### config.mk
export PLATFORM = asap7
export DESIGN_NAME = timer_countdown_set
export DESIGN_NICKNAME = d
export VERILOG_FILES = /design/src/rtl/timer_countdown_set_pkg.sv /design/src/rtl/timer_countdown_set_tick_prescaler.sv /design/src/rtl/timer_countdown_set.sv
export SDC_FILE = /design/constraint.sdc
export NUM_CORES = 1
export LEC_CHECK = 0
export BUFFER_PORTS_ARGS = -buffer_cell BUFx4_ASAP7_75t_R
export CAP_MARGIN = 20
export CORE_ASPECT_RATIO = 2
export CORE_UTILIZATION = 50
export CORNER = TC
export DETAILED_ROUTE_END_ITERATION = 8
export PLACE_DENSITY = 0.69
export SYNTH_ARGS = -nofsm -noshare
export SYNTH_HDL_FRONTEND = slang
export SYNTH_SLANG_ARGS = --single-unit
### constraint.sdc
# times in ps, capacitances in fF
create_clock -name CLK -period 1310 [get_ports CLK]
set_clock_uncertainty 5 [all_clocks]
set_input_delay 65.5 -clock CLK [delete_from_list [all_inputs] [get_ports CLK]]
set_output_delay 65.5 -clock CLK [all_outputs]
set_load 1 [all_outputs]
### src/rtl/timer_countdown_set_pkg.sv
// ---------------------------------------------------------------------------
// timer_pkg
// Shared types and constants for the countdown timer-setter.
//   state_t      : countdown engine states
//   INC..LEFT    : bit positions of the key pulses inside NUM_SYNC
//   SEC_MAX/MIN_MAX : largest legal seconds / minutes value
//   CURSOR_LAST  : index of the right-most editable digit (hour tens)
// ---------------------------------------------------------------------------
package timer_pkg;

    typedef enum logic [1:0] {
        IDLE    = 2'd0,
        RUN     = 2'd1,
        PAUSE   = 2'd2,
        EXPIRED = 2'd3
    } state_t;

    localparam int INC   = 0;
    localparam int DEC   = 1;
    localparam int RIGHT = 2;
    localparam int LEFT  = 3;

    localparam logic [6:0] SEC_MAX     = 7'd59;
    localparam logic [6:0] MIN_MAX     = 7'd59;
    localparam logic [2:0] CURSOR_LAST = 3'd5;

endpackage

### src/rtl/timer_countdown_set_tick_prescaler.sv
// ---------------------------------------------------------------------------
// tick_prescaler
// Divides CLK down to a one-cycle TICK every TICK_DIV enabled cycles.
//   CLK   in  system clock
//   RESET in  asynchronous, active-low reset
//   EN    in  count enable (held count while low)
//   CLR   in  synchronous clear, wins over EN
//   TICK  out high on the enabled cycle where the count is TICK_DIV-1
// ---------------------------------------------------------------------------
module tick_prescaler #(
    parameter int unsigned TICK_DIV = 1000
) (
    input  logic CLK,
    input  logic RESET,
    input  logic EN,
    input  logic CLR,
    output logic TICK
);

    localparam int unsigned    CW   = $clog2(TICK_DIV);
    localparam logic [CW-1:0]  LAST = CW'(TICK_DIV - 1);

    logic [CW-1:0] r_count;

    // NOTE: state registers use non-blocking assignments so every flop samples
    // the pre-edge values, independent of block evaluation order.
    always_ff @(posedge CLK or negedge RESET) begin
        if (!RESET) begin
            r_count <= '0;
        end else if (CLR) begin
            r_count <= '0;
        end else if (EN) begin
            r_count <= (r_count == LAST) ? '0 : r_count + 1'b1;
        end
    end

    assign TICK = EN && (r_count == LAST);

endmodule

### src/rtl/timer_countdown_set.sv
// ---------------------------------------------------------------------------
// timer_countdown_set
// HH:MM:SS countdown timer with cursor-driven digit editing.
//   CLK      in   system clock
//   RESET    in   asynchronous, active-low reset
//   MODE     in   global mode; editing/cursor active only when == SET_MODE
//   NUM_SYNC in   key pulses [0] inc, [1] dec, [2] cursor right, [3] cursor left
//   START    in   start / pause / resume / acknowledge pulse
//   CURSOR   out  edited digit 0..5 = sec1, sec10, min1, min10, hr1, hr10
//   HOUR     out  0..HOUR_MAX
//   MIN/SEC  out  0..59
//   RUNNING  out  high while counting down
//   ALARM    out  held high once the countdown reached zero
//   DONE     out  one-cycle pulse when the countdown reaches zero
// ---------------------------------------------------------------------------
module timer_countdown_set
    import timer_pkg::*;
#(
    parameter int unsigned HOUR_MAX = 23,
    parameter int unsigned TICK_DIV = 1000,
    parameter logic [3:0]  SET_MODE = 4'b0000
) (
    input  logic       CLK,
    input  logic       RESET,
    input  logic [3:0] MODE,
    input  logic [3:0] NUM_SYNC,
    input  logic       START,
    output logic [2:0] CURSOR,
    output logic [6:0] HOUR,
    output logic [6:0] MIN,
    output logic [6:0] SEC,
    output logic       RUNNING,
    output logic       ALARM,
    output logic       DONE
);

    localparam logic [6:0] HOUR_LIMIT = 7'(HOUR_MAX);

    // Edit one decimal digit of a binary field while keeping it in 0..max_val.
    function automatic logic [6:0] edit_field(input logic [6:0] value,
                                              input logic [6:0] max_val,
                                              input logic       is_tens,
                                              input logic       up);
        logic [6:0] t;
        logic [6:0] o;
        logic [6:0] room;
        t    = value / 7'd10;
        o    = value % 7'd10;
        room = 7'd0;
        if (!is_tens) begin
            if (up) begin
                o = (o == 7'd9 || value == max_val) ? 7'd0 : o + 7'd1;
            end else if (o != 7'd0) begin
                o = o - 7'd1;
            end else begin
                // Wrap to the largest ones digit the current tens digit allows.
                room = max_val - 7'd10 * t;
                o    = (room > 7'd9) ? 7'd9 : room;
            end
        end else begin
            if (up) begin
                t = (7'd10 * (t + 7'd1) + o > max_val) ? 7'd0 : t + 7'd1;
            end else if (t != 7'd0) begin
                t = t - 7'd1;
            end else if (o <= max_val) begin
                t = (max_val - o) / 7'd10;
            end else begin
                // No tens digit fits with this ones digit: drop the ones digit.
                o = 7'd0;
                t = max_val / 7'd10;
            end
        end
        return 7'd10 * t + o;
    endfunction

    state_t     r_state, w_next_state;
    logic [2:0] r_cursor, w_next_cursor;
    logic [6:0] r_hour, r_min, r_sec;
    logic [6:0] w_next_hour, w_next_min, w_next_sec;
    logic       r_running, r_alarm, r_done;
    logic       w_tick, w_set_mode, w_edit_en;
    logic       w_inc, w_dec, w_right, w_left;
    logic       w_time_zero, w_next_zero, w_enter_run;

    assign w_set_mode  = (MODE == SET_MODE);
    assign w_edit_en   = w_set_mode && (r_state == IDLE || r_state == PAUSE);
    // Opposing keys pressed together cancel out.
    assign w_inc       = NUM_SYNC[INC]   && !NUM_SYNC[DEC];
    assign w_dec       = NUM_SYNC[DEC]   && !NUM_SYNC[INC];
    assign w_right     = NUM_SYNC[RIGHT] && !NUM_SYNC[LEFT];
    assign w_left      = NUM_SYNC[LEFT]  && !NUM_SYNC[RIGHT];
    assign w_time_zero = (r_hour == 7'd0) && (r_min == 7'd0) && (r_sec == 7'd0);
    assign w_next_zero = (w_next_hour == 7'd0) && (w_next_min == 7'd0) && (w_next_sec == 7'd0);
    assign w_enter_run = (w_next_state == RUN) && (r_state != RUN);

    tick_prescaler #(
        .TICK_DIV (TICK_DIV)
    ) u_prescaler (
        .CLK   (CLK),
        .RESET (RESET),
        .EN    (r_state == RUN),
        .CLR   (w_enter_run),
        .TICK  (w_tick)
    );

    // Time fields and cursor. Countdown and editing never overlap because
    // they are enabled in disjoint states.
    always_comb begin
        // NOTE: every combinational output gets a default first so no path
        // leaves it unassigned, which would infer a latch.
        w_next_hour   = r_hour;
        w_next_min    = r_min;
        w_next_sec    = r_sec;
        w_next_cursor = r_cursor;

        if (r_state == RUN && w_tick) begin
            if (r_sec != 7'd0) begin
                w_next_sec = r_sec - 7'd1;
            end else if (r_min != 7'd0) begin
                w_next_sec = SEC_MAX;
                w_next_min = r_min - 7'd1;
            end else if (r_hour != 7'd0) begin
                w_next_sec  = SEC_MAX;
                w_next_min  = MIN_MAX;
                w_next_hour = r_hour - 7'd1;
            end
        end

        // Edit uses the pre-move cursor.
        if (w_edit_en && (w_inc || w_dec)) begin
            case (r_cursor)
                3'd0:    w_next_sec  = edit_field(r_sec,  SEC_MAX,    1'b0, w_inc);
                3'd1:    w_next_sec  = edit_field(r_sec,  SEC_MAX,    1'b1, w_inc);
                3'd2:    w_next_min  = edit_field(r_min,  MIN_MAX,    1'b0, w_inc);
                3'd3:    w_next_min  = edit_field(r_min,  MIN_MAX,    1'b1, w_inc);
                3'd4:    w_next_hour = edit_field(r_hour, HOUR_LIMIT, 1'b0, w_inc);
                3'd5:    w_next_hour = edit_field(r_hour, HOUR_LIMIT, 1'b1, w_inc);
                default: ;
            endcase
        end

        if (w_edit_en && w_right) begin
            w_next_cursor = (r_cursor == CURSOR_LAST) ? 3'd0 : r_cursor + 3'd1;
        end else if (w_edit_en && w_left) begin
            w_next_cursor = (r_cursor == 3'd0) ? CURSOR_LAST : r_cursor - 3'd1;
        end

        if (!w_set_mode) begin
            w_next_cursor = 3'd0;
        end
    end

    // Next-state logic. Expiry wins over a simultaneous pause request.
    always_comb begin
        w_next_state = r_state;
        case (r_state)
            IDLE:    if (START && !w_time_zero) w_next_state = RUN;
            RUN: begin
                if (w_tick && w_next_zero) begin
                    w_next_state = EXPIRED;
                end else if (START) begin
                    w_next_state = PAUSE;
                end
            end
            PAUSE:   if (START) w_next_state = RUN;
            EXPIRED: if (START) w_next_state = IDLE;
            default: w_next_state = IDLE;
        endcase
    end

    always_ff @(posedge CLK or negedge RESET) begin
        if (!RESET) begin
            r_state   <= IDLE;
            r_cursor  <= 3'd0;
            r_hour    <= 7'd0;
            r_min     <= 7'd0;
            r_sec     <= 7'd0;
            r_running <= 1'b0;
            r_alarm   <= 1'b0;
            r_done    <= 1'b0;
        end else begin
            r_state   <= w_next_state;
            r_cursor  <= w_next_cursor;
            r_hour    <= w_next_hour;
            r_min     <= w_next_min;
            r_sec     <= w_next_sec;
            r_running <= (w_next_state == RUN);
            r_alarm   <= (w_next_state == EXPIRED);
            r_done    <= (r_state == RUN) && (w_next_state == EXPIRED);
        end
    end

    assign CURSOR  = r_cursor;
    assign HOUR    = r_hour;
    assign MIN     = r_min;
    assign SEC     = r_sec;
    assign RUNNING = r_running;
    assign ALARM   = r_alarm;
    assign DONE    = r_done;

endmodule

==> impl_metrics.prom <==
# TYPE chip_impl_metric gauge
chip_impl_info{name="clock-root-buffer",value="BUFx4"} 1
chip_impl_metric{name="route.final.wire_length",unit="um"} 2800
chip_impl_metric{name="number_of_synthesized_register_bits",unit=""} 39
chip_impl_metric{name="postLayoutCellArea",unit="um^2"} 118
chip_impl_metric{name="worstPathArrival",unit="ps"} 1095
chip_impl_metric{name="grt_overflow_total",unit=""} 0
chip_impl_metric{name="die_h",unit="um"} 23.3
chip_impl_metric{name="seqCellArea",unit="um^2"} 14.8
chip_impl_metric{name="vias_per_cell",unit=""} 8.09
chip_impl_metric{name="post-place-cells",unit=""} 1161
chip_impl_metric{name="post-dp-hpwl",unit="um"} 2210
chip_impl_metric{name="netSwitchingPower",unit="W"} 0.000126
chip_impl_metric{name="synth_async_sr_flop_share",unit="%"} 100
chip_impl_metric{name="relSlewSlack",unit="%"} 33.5
chip_impl_metric{name="power_report.internal_total",unit="W"} 0.000129
chip_impl_metric{name="io_pins",unit=""} 38
chip_impl_metric{name="required",unit="ps"} 1347
chip_impl_metric{name="area_delta_synth_final",unit="%"} 4.33
chip_impl_metric{name="clock_slew_seen_by_the_registers_of_the_worst_setup_and_hold_paths",unit="ps"} 27
chip_impl_metric{name="seq_area_frac_synth",unit="%"} 13.1
chip_impl_metric{name="yosysUniqueCellTypes",unit=""} 53
chip_impl_metric{name="synth_compound_area_share",unit="%"} 33.8
chip_impl_metric{name="cts-htree-levels",unit=""} 2
chip_impl_metric{name="chipWidth",unit="um"} 12.6
chip_impl_metric{name="total_power",unit="W"} 0.000255
chip_impl_metric{name="timing.final.setup_violations",unit=""} 0
chip_impl_metric{name="multi_input_area",unit="um^2"} 87.5
chip_impl_metric{name="avgSynthCellArea",unit="um^2"} 0.113
chip_impl_info{name="hold_class",value="input port to async pin"} 1
chip_impl_metric{name="detailed_place.area",unit="um^2"} 117
chip_impl_metric{name="static-leakage-power",unit="nW"} 111
chip_impl_metric{name="power_density_cells",unit="nW/um^2"} 2170
chip_impl_metric{name="setup.reg_to_reg.worst_slack",unit="ps"} 252
chip_impl_metric{name="power.share.switching",unit="%"} 49.5
chip_impl_info{name="nature_of_the_critical_path_endpoint",value="flip-flop"} 1
chip_impl_info{name="synth_top_area_cell",value="DFFASRHQNx1"} 1
chip_impl_metric{name="antenna_cells",unit=""} 0
chip_impl_metric{name="core_area",unit="um^2"} 223
chip_impl_metric{name="synthXorXnorAreaFrac",unit="%"} 5.55
chip_impl_metric{name="number_of_warning_messages_in_the_yosys_log",unit=""} 1
chip_impl_info{name="tritoncts",value="done"} 1
chip_impl_metric{name="gp_congestion",unit=""} 0.615
chip_impl_metric{name="share_of_layout_cells_above_drive_strength_1",unit="%"} 30.4
chip_impl_metric{name="drt_drc_violations_left",unit=""} 0
chip_impl_metric{name="clock.fmax",unit="MHz"} 945
chip_impl_metric{name="drt.antenna.violating_nets",unit=""} 0
chip_impl_metric{name="wl_m2",unit="um"} 839
chip_impl_metric{name="synth_simple_gate_area_share",unit="%"} 35.2
chip_impl_metric{name="cts_resized",unit=""} 0
chip_impl_metric{name="grt_pass1_vias",unit=""} 8572
chip_impl_metric{name="mappedNetlistArea",unit="um^2"} 113
chip_impl_metric{name="critical-path-max-stage-delay",unit="ps"} 134
chip_impl_metric{name="timing_max_transition_violations_final",unit=""} 0
chip_impl_metric{name="route.vias.total",unit=""} 9457
chip_impl_info{name="yosys-top-cells-area",value="DFFASRHQNx1 13%, AO21x1 6.8%, NAND2x1 5.9%"} 1
chip_impl_info{name="run_status",value="finished clean"} 1
chip_impl_info{name="worst_setup_path_start_kind",value="flip-flop"} 1
chip_impl_metric{name="power_frac_seq",unit="%"} 16.8
chip_impl_metric{name="clock_path_buffers",unit=""} 2
chip_impl_info{name="ys.flop_type",value="DFFASRHQNx1"} 1
chip_impl_metric{name="postCtsHoldBufs",unit=""} 0
chip_impl_info{name="timing_worst_setup_path_type",value="flip-flop to flip-flop"} 1
chip_impl_metric{name="insertion_delay",unit="ps"} 59
chip_impl_metric{name="fin_crit_sh",unit="%"} 80.7
chip_impl_info{name="r2r_start",value="HOUR[4]"} 1
chip_impl_metric{name="layout_min_cycle_time",unit="ps"} 1058
chip_impl_metric{name="detail_route.iter0.violations",unit=""} 275
chip_impl_metric{name="nFillCells",unit=""} 1331
chip_impl_metric{name="avgRoutedWirePerCell",unit="um"} 2.40
chip_impl_metric{name="postCtsSetupBuffers",unit=""} 0
chip_impl_metric{name="clock_power_share",unit="%"} 9.2
chip_impl_metric{name="starting_density",unit="%"} 50.7
chip_impl_metric{name="pre_cts_slack",unit="ps"} 270
chip_impl_metric{name="worst_slew_pin_slew",unit="ps"} 213
chip_impl_metric{name="power_frac_comb",unit="%"} 74.0
chip_impl_info{name="cp_slowest_cell",value="DFFASRHQNx1"} 1
chip_impl_metric{name="worst-path-max-fanout",unit=""} 25
chip_impl_metric{name="m3_length",unit="um"} 1700
chip_impl_info{name="worst_r2r_endpoint",value="r_state[0]"} 1
chip_impl_info{name="synth_comb_area_leader",value="simple AND/OR/NAND/NOR gates"} 1
chip_impl_metric{name="first_pass_iters",unit=""} 4
chip_impl_metric{name="maxCapViolations",unit=""} 0
chip_impl_metric{name="netlist_instances",unit=""} 1001
chip_impl_metric{name="finish.cell_count_without_fillers",unit=""} 1169
chip_impl_metric{name="fp.dieArea",unit="um^2"} 294
chip_impl_metric{name="setup_total_negative_slack",unit="ps"} 0
chip_impl_metric{name="netlist.area_leader.share",unit="%"} 13.1
chip_impl_metric{name="cts_num_sinks",unit=""} 39
chip_impl_metric{name="reg2regPathDepth",unit=""} 24
chip_impl_metric{name="finalHoldViolCount",unit=""} 0
chip_impl_metric{name="io_buffers",unit=""} 37
chip_impl_metric{name="placementRows",unit=""} 78
chip_impl_metric{name="wl_m4",unit="um"} 155
chip_impl_info{name="grt_setup_unrepaired",value="false"} 1
chip_impl_metric{name="grt_pass1_wl",unit="um"} 4400
chip_impl_info{name="cp_cell_sequence",value="INVx1, AND4x1, AOI221x1, AND3x1, NAND2x1, AOI21x1, OR3x1, FAx1, INVx1, AND5x1, OAI22x1, NAND2x1, AOI221x1, INVx1, FAx1, FAx1, AO21x1, AO21x1, NOR3x1, AND5x1, OA211x2, AND5x1, AND3x1, OA21x2"} 1
chip_impl_metric{name="post-route-worst-setup-slack",unit="ps"} 252
chip_impl_metric{name="clock_buffers_created_by_tritoncts",unit=""} 5
chip_impl_metric{name="synth_fa_ha_area_share",unit="%"} 2.93
chip_impl_metric{name="global_route.usage.total",unit="%"} 11.4
chip_impl_metric{name="power.ir.vdd_worst",unit="mV"} 0.878
chip_impl_metric{name="nets",unit=""} 1036
chip_impl_metric{name="grt_start_max_net_pins",unit=""} 40
## state kept, by name, summed over array words and instances (netlist names), 2 cells and up
signal               cells
CURSOR                   3
MIN                      7
SEC                      7
r_state                  2
HOUR                     7
u_prescaler.r_count     10
## worst max-delay path, delay by kind of cell (launching register included)
family	cells	cell delay, ps
AND/OR/NAND/NOR	10	370
AO/OA/AOI/OAI	8	210
flip-flops	1	134
buffers and inverters	3	137
adder cells (fa/ha/maj)	3	179
## cell families after synthesis
logic type | after synthesis
XOR/XNOR | 39
other | 1
AND/OR/NAND/NOR | 413
flip-flops | 39
buffers and inverters | 166
AO/OA/AOI/OAI | 325
adder cells (fa/ha/maj) | 18
## cells in the final DEF, fill, tap and decap left out, types with 6 or more instances in the layout
cell         synthesis  final
AOI22x1              7      7
AND2x2              46     46
AO221x1             14     14
OA22x2               6      6
AOI21x1             30     30
FAx1                13     13
TIEHIx1              1     39
INVx2               13     13
OR2x2               30     30
NOR3x1              12     12
OAI22x1              7      7
AND5x1              10     10
OA21x2              59     59
BUFx3               19      8
NOR2x1              45     45
BUFx4                0     42
OR3x1               48     48
DFFASRHQNx1         39     39
AO21x1              88     88
OR5x1                7      7
NAND3x1              8      8
AND4x1              30     30
OR4x1               22     22
OA211x2             29     29
AO31x2               6      6
AO32x1              12     12
AOI211x1             8      8
AO22x1               8      8
OAI21x1             33     33
AND3x1              70     70
XNOR2x2             33     33
INVx1               74     74
NAND2x1             76     76
## final cells by class
cell class,instances,share of cell area [%]
inverters,87,3.39
clock buffers,6,0.581
repair buffers,45,3.80
multi-input cells,795,74.2
tie cells,39,1.45
flip-flops and latches,39,12.5
clock inverters,2,0.161
well taps,156,3.86
## per-layer routing
layer / share of wire [%] / GRT usage (%)
M4: 5.5 / 1.08
M2: 30 / 20.5
M6: 0 / 0.0213
M7: 0 / 0.0193
M5: 3.8 / 3.10
M3: 61 / 29.0
## how the worst max path moves through the flow
stage | from | endpoint | slack, ps | cells past startpoint
after global placement | HOUR[1] | r_state[0] | 284 | 23
after CTS | HOUR[1] | r_state[0] | 266 | 23
after global routing | HOUR[1] | r_state[0] | 222 | 23
final | HOUR[4] | r_state[0] | 252 | 24
after detailed placement | HOUR[1] | r_state[1] | 270 | 23
after floorplan | HOUR[4] | r_state[0] | 443 | 27
## synthesized netlist by cell type, drive strengths merged, types with 6 or more instances
library cell,instances
AOI211,8
BUF,79
DFFASRHQN,39
OAI21,33
OAI22,7
NOR2,46
AO32,12
AO221,14
AO22,8
OR3,49
NAND3,9
FA,13
XNOR2,34
AND4,31
AND3,71
OA21,59
AOI22,7
AND2,47
NOR3,12
OA211,29
OR4,22
AO21,88
NAND2,77
OR5,7
AND5,12
AOI21,30
INV,87
OR2,30
AO31,6
OA22,6
## power by group through the flow
| stage | sequential (W) | combinational (W) | clock, W |
|---|---|---|---|
| CTS | 0.0000427 | 0.000188 | 0.0000236 |
| global route | 0.0000435 | 0.000196 | 0.0000246 |
| finish | 0.0000428 | 0.000189 | 0.0000236 |
| floorplan | 0.0000361 | 0.000175 | 0 |
| global placement | 0.0000434 | 0.000187 | 0 |
| detailed placement | 0.0000436 | 0.000188 | 0 |
## stage by stage
step	util, %	hold WS [ps]
6_report	52.9	9.15
5_1_grt	52.9	9.39
4_1_cts	52.9	13.8
3_5_place_dp	52.5	59.6
3_3_place_gp	52.5	58.8
2_1_floorplan	-	39.3
No activity file was read; power rests on OpenSTA's default activity.
